File: src/rtl/timer_device.sv
// timer_device: memory-mapped countdown timer on the CPU store/load path.
// Registers: CTRL @+0x0 ({IM, MODE[1:0], EN}), PRESET @+0x4, COUNT @+0x8 (read-only),
// and +0xC, which reads 0. The interrupt request is irq_pend & CTRL.IM.
// Optional feature: define TIMER_AUTO_RELOAD_EN to enable MODE 01 auto-reload.
// Without it, MODE is stored and read back, but every mode acts as one-shot.
// Bus handshake: there is no valid/ready pair. The slave is always ready.
// A write is accepted on any rising edge where we=1 and addr selects a register.
// A read is combinational, with zero latency and no side effects.
// o_dbg_state exposes the FSM state: 0 IDLE, 1 LOAD, 2 CNT, 3 INT.
module timer_device #(
  parameter logic [31:0] BASE_ADDR = 32'h0000_7F00,
  parameter int unsigned CNT_W     = 32
) (
  input  logic        clk,
  input  logic        reset,
  input  logic [31:0] addr,
  input  logic        we,
  input  logic [31:0] wdata,
  output logic [31:0] rdata,
  output logic        irq,
  output logic [1:0]  o_dbg_state
);

  typedef enum logic [1:0] {
    S_IDLE = 2'd0,
    S_LOAD = 2'd1,
    S_CNT  = 2'd2,
    S_INT  = 2'd3
  } state_t;

  state_t           r_state;
  logic             r_en;
  logic [1:0]       r_mode;
  logic             r_im;
  logic             r_irq_pend;
  logic [CNT_W-1:0] r_preset;
  logic [CNT_W-1:0] r_count;

  logic w_sel;
  logic w_wr_ctrl;
  logic w_wr_preset;
  logic w_en_eff;
  logic w_reload;
  logic w_unused;

  assign w_sel       = (addr[31:4] == BASE_ADDR[31:4]);
  assign w_wr_ctrl   = w_sel & we & (addr[3:2] == 2'd0);
  assign w_wr_preset = w_sel & we & (addr[3:2] == 2'd1);
  // A CTRL write on this edge overrides EN for the running count.
  // Pausing therefore freezes COUNT at the value the CPU last saw.
  assign w_en_eff    = w_wr_ctrl ? wdata[0] : r_en;
  // Byte-lane bits carry no meaning for word registers.
  assign w_unused    = ^{addr[1:0], wdata};

`ifdef TIMER_AUTO_RELOAD_EN
  assign w_reload = (r_mode == 2'b01);
`else
  assign w_reload = 1'b0;
`endif

  assign irq         = r_irq_pend & r_im;
  assign o_dbg_state = r_state;

  // Read mux: depends only on addr and the registers, so it is zero-latency and side-effect free.
  always_comb begin
    rdata = 32'd0;
    if (w_sel) begin
      case (addr[3:2])
        2'd0:    rdata = {28'd0, r_im, r_mode, r_en};
        2'd1:    rdata = 32'(r_preset);
        2'd2:    rdata = 32'(r_count);
        default: rdata = 32'd0;
      endcase
    end
  end

  // PRESET register: written only by the CPU. It feeds COUNT only in LOAD.
  always_ff @(posedge clk or negedge reset) begin
    if (!reset) begin
      r_preset <= '0;
    end else if (w_wr_preset) begin
      r_preset <= CNT_W'(wdata);
    end
  end

  // Countdown FSM and CTRL register. A CPU CTRL write is applied last, so it wins over the FSM.
  always_ff @(posedge clk or negedge reset) begin
    if (!reset) begin
      r_state    <= S_IDLE;
      r_en       <= 1'b0;
      r_mode     <= 2'b00;
      r_im       <= 1'b0;
      r_irq_pend <= 1'b0;
      r_count    <= '0;
    end else begin
      case (r_state)
        S_IDLE: begin
          if (r_en) r_state <= S_LOAD;
        end
        S_LOAD: begin
          r_count <= r_preset;
          r_state <= S_CNT;
        end
        S_CNT: begin
          if (w_en_eff) begin
            // The COUNT<=1 guard also stops the counter from wrapping below zero.
            if (r_count <= CNT_W'(1)) begin
              r_count    <= '0;
              r_state    <= S_INT;
              r_irq_pend <= 1'b1;
            end else begin
              r_count <= r_count - CNT_W'(1);
            end
          end
        end
        S_INT: begin
          if (w_reload) begin
            // Auto-reload: the request lasts only for the INT cycle.
            r_irq_pend <= 1'b0;
            r_state    <= w_en_eff ? S_LOAD : S_IDLE;
          end else begin
            // One-shot: stop. The request stays pending until CTRL is written.
            r_en    <= 1'b0;
            r_state <= S_IDLE;
          end
        end
        default: r_state <= S_IDLE;
      endcase

      if (w_wr_ctrl) begin
        r_en       <= wdata[0];
        r_mode     <= wdata[2:1];
        r_im       <= wdata[3];
        r_irq_pend <= 1'b0;
      end
    end
  end

endmodule

File: config.mk
export PLATFORM = asap7
export DESIGN_NAME = timer_device
export DESIGN_NICKNAME = d
export VERILOG_FILES = /design/src/rtl/timer_device.sv
export SDC_FILE = /design/constraint.sdc
export NUM_CORES = 1
export LEC_CHECK = 0
export BUFFER_PORTS_ARGS = -buffer_cell BUFx2_ASAP7_75t_R
export CAP_MARGIN = 0
export CORE_ASPECT_RATIO = 1.25
export CORE_MARGIN = 1
export CORE_UTILIZATION = 60
export CORNER = TC
export CTS_CLUSTER_DIAMETER = 5
export DETAILED_ROUTE_END_ITERATION = 10
export PLACE_DENSITY = 0.92
export RECOVER_POWER = 25
export SLEW_MARGIN = 20
export SYNTH_ARGS = -nofsm -noshare
export SYNTH_HDL_FRONTEND = slang
export SYNTH_SLANG_ARGS = --single-unit
File: constraint.sdc
# times in ps, capacitances in fF
create_clock -name clk -period 880 [get_ports clk]
set_clock_uncertainty 5 [all_clocks]
set_input_delay 132 -clock clk [delete_from_list [all_inputs] [get_ports clk]]
set_output_delay 132 -clock clk [all_outputs]
set_load 1 [all_outputs]
==> impl_metrics.json, run 1 <==
{
  "ys_types": 31,
  "power.switching_mw": 0.0450,
  "cts_sinks": 71,
  "synthFlopType": "DFFASRHQNx1",
  "grt_use_m3_pct": 26.2,
  "start_util_pct": 60.9,
  "startpoint_type": "input pin",
  "synth.most_common_cell": "DFFASRHQNx1",
  "rr_endpoint": "r_count[6]",
  "grt_pass1_vias": 5513,
  "worstPathMaxFanout": 17,
  "synth_common_cells": "DFFASRHQNx1, INVx1, NOR2x1, NAND2x1, OR3x1",
  "ios": 102,
  "place_inst": 760,
  "finalNonFillerCells": 778,
  "fmax_ghz": 1.75,
  "yosysSeqAreaShare_pct": 37.4,
  "gr-total-overflow": 0,
  "top_usage_layer": "M3",
  "synth_top_area_cell": "DFFASRHQNx1",
  "holdBufCountCts": 0,
  "synth.area.top_cells": "DFFASRHQNx1, NOR2x1, OA22x2",
  "place_ws_ps": 273,
  "grt_start_max_net_pins": 72,
  "cts_buffers": 9,
  "hp-start": "r_irq_pend",
  "first_iter_violations": 181,
  "pwr-share-seq_pct": 48.5,
  "netSwitchingFraction_pct": 27.2,
  "cp-end-kind": "output port",
  "die_area_um2": 168,
  "drc": 0,
  "power_frac_clock_pct": 41.3,
  "yosys_warnings": 1,
  "outcome": "completed",
  "syn_area_um2": 71.9,
  "coreArea_um2": 118,
  "synth_seq_cells": 71,
  "holdWs_ps": 56.0,
  "setup_viol": 0,
  "required_ps": 743,
  "hold_class": "reg -> reg",
  "synth_cells": 536,
  "p_comb_share_pct": 10.3,
  "finalWorstSetupSlack_ps": 308,
  "final_cell_area_um2": 83.1,
  "hold_depth": 1,
  "synthArstFlopShare_pct": 100,
  "clk_latency_ps": 65,
  "maxCapViolCount": 0,
  "grtUsagem4_pct": 4.44,
  "worstSetupPathType": "in -> out",
  "numPortBuffers": 99,
  "place_congestion": 0.577,
  "syn2layout_area_growth_pct": 15.6,
  "layout_min_cycle_time_ps": 572,
  "rsz0062_at_grt": "no",
  "p_leak_nw": 72.8,
  "postCtsSetupBuffers": 0,
  "reg2reg_slack_ps": 404,
  "p_per_area_nw_per_um2": 1990,
  "peakVddDrop_uv": 646,
  "clkSlewWorstSetupHoldPaths_ps": 25,
  "dr.pass1.iters": 4,
  "num_vias": 5639,
  "wirelength_um": 1550,
  "grt_pass1_wl_um": 2530,
  "grt.m2_usage_pct": 22.6,
  "rows": 45,
  "ant_nets": 0,
  "max_slew_margin_pct": 3.00,
  "placed_area_um2": 81.1,
  "cts_resized": 0,
  "hold_end": "r_irq_pend",
  "hold_viol_final": 0,
  "grt_util_all_layers_pct": 11.6,
  "fin_nets": 750,
  "slew_violations": 0,
  "diodes": 0,
  "critPathArrivalTime_ps": 435,
  "r2r-start": "o_dbg_state[1]",
  "wl_per_cell_um": 1.99,
  "drive_above_1_share_pct": 35.6,
  "fp.dieW_um": 11.8,
  "clock-root-buffer": "BUFx4",
  "hpwl_um": 1070,
  "p_int_mw": 0.120,
  "power_mw": 0.165,
  "avgSynthCellArea_um2": 0.134,
  "fin_tns_setup_ps": 0,
  "utilization_pct": 70.4,
  "reg2reg_depth": 7,
  "yosysTopAreaCellShare_pct": 37.4,
  "worst_pin_slew_ps": 310,
  "viasPerCell": 7.25,
  "tritoncts": "done",
  "ctsHtreeMaxLevel": 3,
  "fin_crit_sh_pct": 65.0,
  "die_h_um": 14.2,
  "clockBufferDepth": 2
}
critical path, stage by stage:
cell and delay, ps:
BUFx2 16, OR4x1 46, OR3x1 34, OR3x1 92
BUFx3 70, NOR2x1 19, BUFx2 21
registers in the layout, indices dropped and copies added, names as in the netlist:
signal       cells
r_preset        32
r_irq_pend       1
r_en             1
r_mode           2
o_dbg_state      2
r_im             1
r_count         32
cells in the final DEF (no fill, tap or decap):
cell type / n
NAND2x1: 41
OAI22x1: 4
AND3x1: 14
BUFx2: 100
AND4x1: 12
INVx3: 2
OR3x1: 37
XNOR2x2: 1
OA22x2: 32
OAI21x1: 1
AND5x2: 2
BUFx6f: 2
OR2x2: 3
BUFx3: 3
BUFx4: 9
AOI21x1: 10
AND2x2: 18
BUFx8: 2
NOR2x1: 56
AND5x1: 10
NOR2x2: 1
OA21x2: 36
AO32x1: 14
INVx4: 2
OR4x1: 7
AO22x2: 30
BUFx10: 1
AOI211x1: 1
AND4x2: 1
AO22x1: 7
TIEHIx1: 71
DFFASRHQNx1: 71
INVx1: 69
OR5x1: 2
AO21x1: 16
cell type report:
type                            instances  area, um^2
Multi-Input combinational cell        356        37.8
Fill cell                             628        35.0
Sequential cell                        71        26.9
Timing Repair Buffer                  105        7.84
Tie cell                               71        3.11
Inverter                               69        3.02
Tap cell                               90        2.62
Clock buffer                           12        1.47
Clock inverter                          4       0.321
per-layer routing:
layer	vias up	routed length [um]
M2	2961	467
M3	506	828
M1	2111	-
M7	-	0
M4	61	200
M6	0	0
M5	0	51
power by group through the flow:
stage               Combinational [mW]  Clock, mW  Sequential (mW)
global route                    0.0178     0.0712           0.0801
global placement                0.0163          0           0.0826
CTS                             0.0166     0.0678           0.0800
detailed placement              0.0165          0           0.0826
floorplan                      0.00897          0           0.0825
finish                          0.0170     0.0682           0.0801
worst max-delay path by stage:
stage,start,end,slack [ps],cells after the start
2_1_floorplan,addr[20],rdata[10],431,6
3_3_place_gp,addr[20],r_preset[15],280,9
3_5_place_dp,addr[20],r_preset[12],273,9
4_1_cts,addr[20],rdata[21],309,7
5_1_grt,addr[20],rdata[31],298,7
6_report,addr[20],rdata[28],308,7
logic make-up (layout without fill, tap and decap cells):
logic type             after synthesis  in the layout  synth area share, %
other                                1             71               0.0608
AO/OA/AOI/OAI                      151            151                 26.0
buffers and inverters              108            190                 9.93
flip-flops                          71             71                 37.4
AND/OR/NAND/NOR                    204            204                 26.4
XOR/XNOR                             1              1                0.223
Note: power is estimated with default switching activity, not from simulation.
==> run 2, diff against run 1 <==
--- a/config.mk
+++ b/config.mk
@@ -9,11 +9,11 @@
 export CAP_MARGIN = 0
 export CORE_ASPECT_RATIO = 1.25
 export CORE_MARGIN = 1
-export CORE_UTILIZATION = 60
+export CORE_UTILIZATION = 52
 export CORNER = TC
 export CTS_CLUSTER_DIAMETER = 5
 export DETAILED_ROUTE_END_ITERATION = 10
-export PLACE_DENSITY = 0.92
+export PLACE_DENSITY = 0.85
 export RECOVER_POWER = 25
 export SLEW_MARGIN = 20
 export SYNTH_ARGS = -nofsm -noshare
==> constraint.sdc (replaced) <==
# times in ps, capacitances in fF
create_clock -name clk -period 510 [get_ports clk]
set_clock_uncertainty 5 [all_clocks]
set_input_delay 76.5 -clock clk [delete_from_list [all_inputs] [get_ports clk]]
set_output_delay 76.5 -clock clk [all_outputs]
set_load 1 [all_outputs]
==> run 2 against run 1 <==
Effect of this change: die area up 13%; final cell count grew 1.5%; critical path depth is the same; global-route usage down 1.2 points; worst setup slack got worse by 210 ps; routed wire length grew 3.2%; power is 69% higher; combinational power grew 75%; non-clock buffer count grew 6; clock-buffer cell count up 2; worst hold slack worse by 45 ps; critical path type unchanged; largest cell class unchanged; largest power group unchanged.
==> impl_metrics.json, run 2 (synthesis gave the netlist of run 1 again) <==
{
  "gr-total-overflow": 0,
  "power_mw": 0.280,
  "slew_violations": 0,
  "p_int_mw": 0.205,
  "diodes": 0,
  "placed_area_um2": 81.7,
  "finalNonFillerCells": 790,
  "cts_sinks": 71,
  "rows": 48,
  "finalWorstSetupSlack_ps": 100,
  "outcome": "completed",
  "grt_pass1_vias": 5473,
  "max_slew_margin_pct": 38.1,
  "place_congestion": 0.575,
  "r2r-start": "r_count[19]",
  "fp.dieW_um": 12.5,
  "ctsHtreeMaxLevel": 3,
  "clockBufferDepth": 2,
  "layout_min_cycle_time_ps": 410,
  "place_inst": 771,
  "cp-end-kind": "output port",
  "p_leak_nw": 73.6,
  "cts_buffers": 9,
  "hold_class": "in -> async",
  "start_util_pct": 53.0,
  "pwr-share-seq_pct": 49.3,
  "worstSetupPathType": "in -> out",
  "mostFrequentLayoutCell": "BUFx2",
  "fin_crit_sh_pct": 80.3,
  "worst_pin_slew_ps": 198,
  "reg2reg_slack_ps": 131,
  "numPortBuffers": 99,
  "wirelength_um": 1600,
  "power.switching_mw": 0.0742,
  "rsz0062_at_grt": "no",
  "setup_viol": 0,
  "ios": 102,
  "tritoncts": "done",
  "grt_util_all_layers_pct": 10.5,
  "ant_nets": 0,
  "startpoint_type": "input pin",
  "multiInputGateArea_um2": 37.8,
  "reg2reg_depth": 6,
  "clk_latency_ps": 65,
  "hold_viol_final": 0,
  "peakVddDrop_uv": 1240,
  "fin_tns_setup_ps": 0,
  "grt_start_max_net_pins": 51,
  "utilization_pct": 61.7,
  "hpwl_um": 1160,
  "drc": 0,
  "clkSlewWorstSetupHoldPaths_ps": 21,
  "clock-root-buffer": "BUFx4",
  "netSwitchingFraction_pct": 26.6,
  "die_h_um": 15.2,
  "syn2layout_area_growth_pct": 16.5,
  "dr.pass1.iters": 4,
  "wl_per_cell_um": 2.02,
  "maxCapViolCount": 0,
  "holdWs_ps": 11.2,
  "top_regs": "r_count: 32 flops, r_preset: 32 flops",
  "worstPathMaxFanout": 17,
  "critPathArrivalTime_ps": 328,
  "final_cell_area_um2": 83.8,
  "mostFrequentLayoutCells": "BUFx2, DFFASRHQNx1, TIEHIx1",
  "first_iter_violations": 221,
  "drive_above_1_share_pct": 36.2,
  "place_ws_ps": 103,
  "rr_endpoint": "r_count[16]",
  "postCtsSetupBuffers": 0,
  "seqCellArea_um2": 26.9,
  "coreArea_um2": 136,
  "die_area_um2": 190,
  "p_per_area_nw_per_um2": 3340,
  "grt_pass1_wl_um": 2560,
  "fmax_ghz": 2.44,
  "p_comb_share_pct": 10.6,
  "nFillCells": 708,
  "fin_nets": 756,
  "required_ps": 429,
  "num_vias": 5595,
  "viasPerCell": 7.08,
  "power_frac_clock_pct": 40.0
}
run 2: cell count changes in the layout (fill, tap and decap cells not counted), sizes merged:
cell / before / now
INV: 73 / 71
BUF: 117 / 125
run 2: layer usage:
layer / vias to the layer above / routed length [um] / track usage, %
M5: 0 / 66 / 3.54
M2: 2994 / 491 / 20.5
M1: 2123 / - / -
M7: - / 0 / 0
M4: 69 / 163 / 3.19
M3: 409 / 874 / 23.4
M6: 0 / 0 / 0
run 2: critical path, stage by stage:
cell and delay [ps]:
BUFx2 24, INVx1 26, NAND2x1 67, BUFx3 53, OA22x2 33, NOR2x1 11
BUFx2 27
run 2: cell type report:
class	instances	share of cell area, %
clock buffer	14	1.81
clock inverter	2	0.191
inverter	69	3.60
multi-input combinational	356	45.1
sequential	71	32.1
tap	96	3.34
tie	71	3.71
timing repair buffer	111	10.1
run 2: what timing repair did:
item,CTS,global route
gates resized for setup,0,0
endpoints found under the hold margin,0,1
hold buffers,0,1
run 2: power groups by stage:
stage | Combinational, mW | Sequential (mW) | Clock (mW)
2_1_floorplan | 0.0154 | 0.142 | 0
3_3_place_gp | 0.0281 | 0.142 | 0
3_5_place_dp | 0.0285 | 0.142 | 0
4_1_cts | 0.0286 | 0.138 | 0.111
5_1_grt | 0.0314 | 0.138 | 0.117
6_report | 0.0297 | 0.138 | 0.112
run 2: worst max-delay path by stage:
stage | start | endpoint | slack, ps
floorplan | addr[20] | r_preset[28] | 170
global placement | addr[2] | rdata[13] | 109
detailed placement | addr[2] | rdata[5] | 103
CTS | addr[2] | rdata[5] | 103
global route | addr[2] | rdata[5] | 88
finish | addr[2] | rdata[5] | 100
==> run 3, diff against run 2 <==
==> constraint.sdc (replaced) <==
# times in ps, capacitances in fF
create_clock -name clk -period 350 [get_ports clk]
set_clock_uncertainty 5 [all_clocks]
set_input_delay 52.5 -clock clk [delete_from_list [all_inputs] [get_ports clk]]
set_output_delay 52.5 -clock clk [all_outputs]
set_load 1 [all_outputs]
==> run 3 against run 2 <==
Effect of this change: routed wire length grew 0.44%; flip-flop and latch count is the same; power up 46%; clock-buffer cell count is 3 lower; via count is 3.3% higher; combinational power is 57% higher; global-route usage increased by 0.075 points; clock power is 44% higher; first-iteration DRC count down 11%; cell area up 4.4%.
==> impl_metrics.json, run 3 (synthesis gave the netlist of run 1 again) <==
{
  "fin_crit_sh_pct": 96.2,
  "wirelength_um": 1600,
  "hpwl_um": 1200,
  "first_iter_violations": 196,
  "p_per_area_nw_per_um2": 4670,
  "rsz0062_at_grt": "no",
  "coreArea_um2": 136,
  "cts_resized": 0,
  "peakVddDrop_uv": 1650,
  "numPortBuffers": 99,
  "grt_util_all_layers_pct": 10.5,
  "clkSlewWorstSetupHoldPaths_ps": 23,
  "place_inst": 796,
  "cts_buffers": 9,
  "drc": 0,
  "wl_per_cell_um": 1.92,
  "cts_sinks": 71,
  "gr-total-overflow": 0,
  "worst_pin_slew_ps": 240,
  "setup_viol": 0,
  "diodes": 0,
  "clk_latency_ps": 65,
  "layout_min_cycle_time_ps": 337,
  "grt_start_max_net_pins": 53,
  "power_mw": 0.409,
  "fin_nets": 800,
  "holdWs_ps": 2.72,
  "p_leak_nw": 80.7,
  "syn2layout_area_growth_pct": 21.6,
  "mostFrequentLayoutCell": "BUFx2",
  "clockBufferDepth": 2,
  "grt_pass1_vias": 5673,
  "outcome": "completed",
  "fin_tns_setup_ps": 0,
  "cp-end-kind": "flop",
  "dr.pass1.iters": 4,
  "tritoncts": "done",
  "worstPathMaxFanout": 25,
  "ios": 102,
  "crit_path_start": "r_count[18]",
  "hold_class": "in -> reg",
  "fp.dieW_um": 12.5,
  "finalNonFillerCells": 834,
  "required_ps": 405,
  "r2r-start": "r_count[18]",
  "ctsHtreeMaxLevel": 3,
  "critPathArrivalTime_ps": 392,
  "worstSetupPathType": "reg -> reg",
  "slew_violations": 0,
  "rows": 48,
  "die_area_um2": 190,
  "place_congestion": 0.574,
  "hp-start": "wdata[1]",
  "top_regs": "r_count: 32 flops, r_preset: 32 flops",
  "maxCapViolCount": 0,
  "viasPerCell": 6.93,
  "grt_pass1_wl_um": 2600,
  "hold_viol_final": 0,
  "startpoint_type": "flop",
  "ant_nets": 0,
  "die_h_um": 15.2,
  "num_vias": 5778,
  "clock-root-buffer": "BUFx4",
  "fmax_ghz": 2.97,
  "mostFrequentLayoutCells": "BUFx2, DFFASRHQNx1, TIEHIx1",
  "place_ws_ps": 13.4,
  "start_util_pct": 53.0,
  "finalWorstSetupSlack_ps": 13.3,
  "drive_above_1_share_pct": 40.0,
  "max_slew_margin_pct": 25.0
}
==> run 3: cell count changes in the layout (fill, tap and decap cells not counted), sizes merged <==
cell	change
BUF	+41
INV	+3
==> run 3: power breakdown <==
group          switching (mW)  internal [mW]  total [mW]  leakage (nW)
Clock                  0.0903         0.0711       0.161          1.96
Combinational          0.0245         0.0222      0.0467          64.2
Sequential        0.000000149          0.201       0.201          14.6
==> run 3: what timing repair did <==
| item | CTS | global route |
|---|---|---|
| setup buffers | 0 | 0 |
| hold endpoints to repair | 19 | 21 |
| hold buffers | 1 | 21 |
==> run 3: cell type report <==
class                      count  area, um^2
fill                         666        48.3
multi-input combinational    356        37.8
sequential                    71        26.9
timing repair buffer         155        12.2
tie                           71        3.11
inverter                      69        3.02
tap                           96        2.80
clock buffer                  11        1.27
clock inverter                 5       0.379
==> run 3: stage by stage <==
step | utilization (%) | area (um^2)
CTS | 63.4 | 86.1
detailed placement | 62.1 | 84.3
global placement | 62.1 | 84.3
finish | 64.5 | 87.5
floorplan | - | 75.0
global route | 64.5 | 87.5
==> run 3: path summary, 6_finish.rpt <==
path / end / slack, ps / cells past startpoint
worst min-delay path: r_mode[0] / 3 / 2
worst max-delay path: r_count[6] / 13 / 7
worst max register to register: r_count[6] / 13 / 7
min in group asynchronous: r_preset[30] / 4 / 2
max in group asynchronous: r_count[8] / 179 / 3
worst min register to register: r_irq_pend / 56 / 1
==> run 3: worst max-delay path: stages (launching register included) <==
cell,delay (ps)
DFFASRHQNx1,74
AND5x2,53
AND4x2,48
AO21x1,28
BUFx6f,36
NOR2x1,20
OR3x1,31
AO22x2,26
==> run 3: metal layers <==
layer / wire length (um) / vias to the layer above / GRT usage [%]
M2: 480 / 3084 / 20.4
M7: 0 / - / 0
M3: 872 / 410 / 23.5
M5: 62 / 0 / 3.34
M4: 188 / 73 / 3.85
M1: - / 2211 / -
M6: 0 / 0 / 0
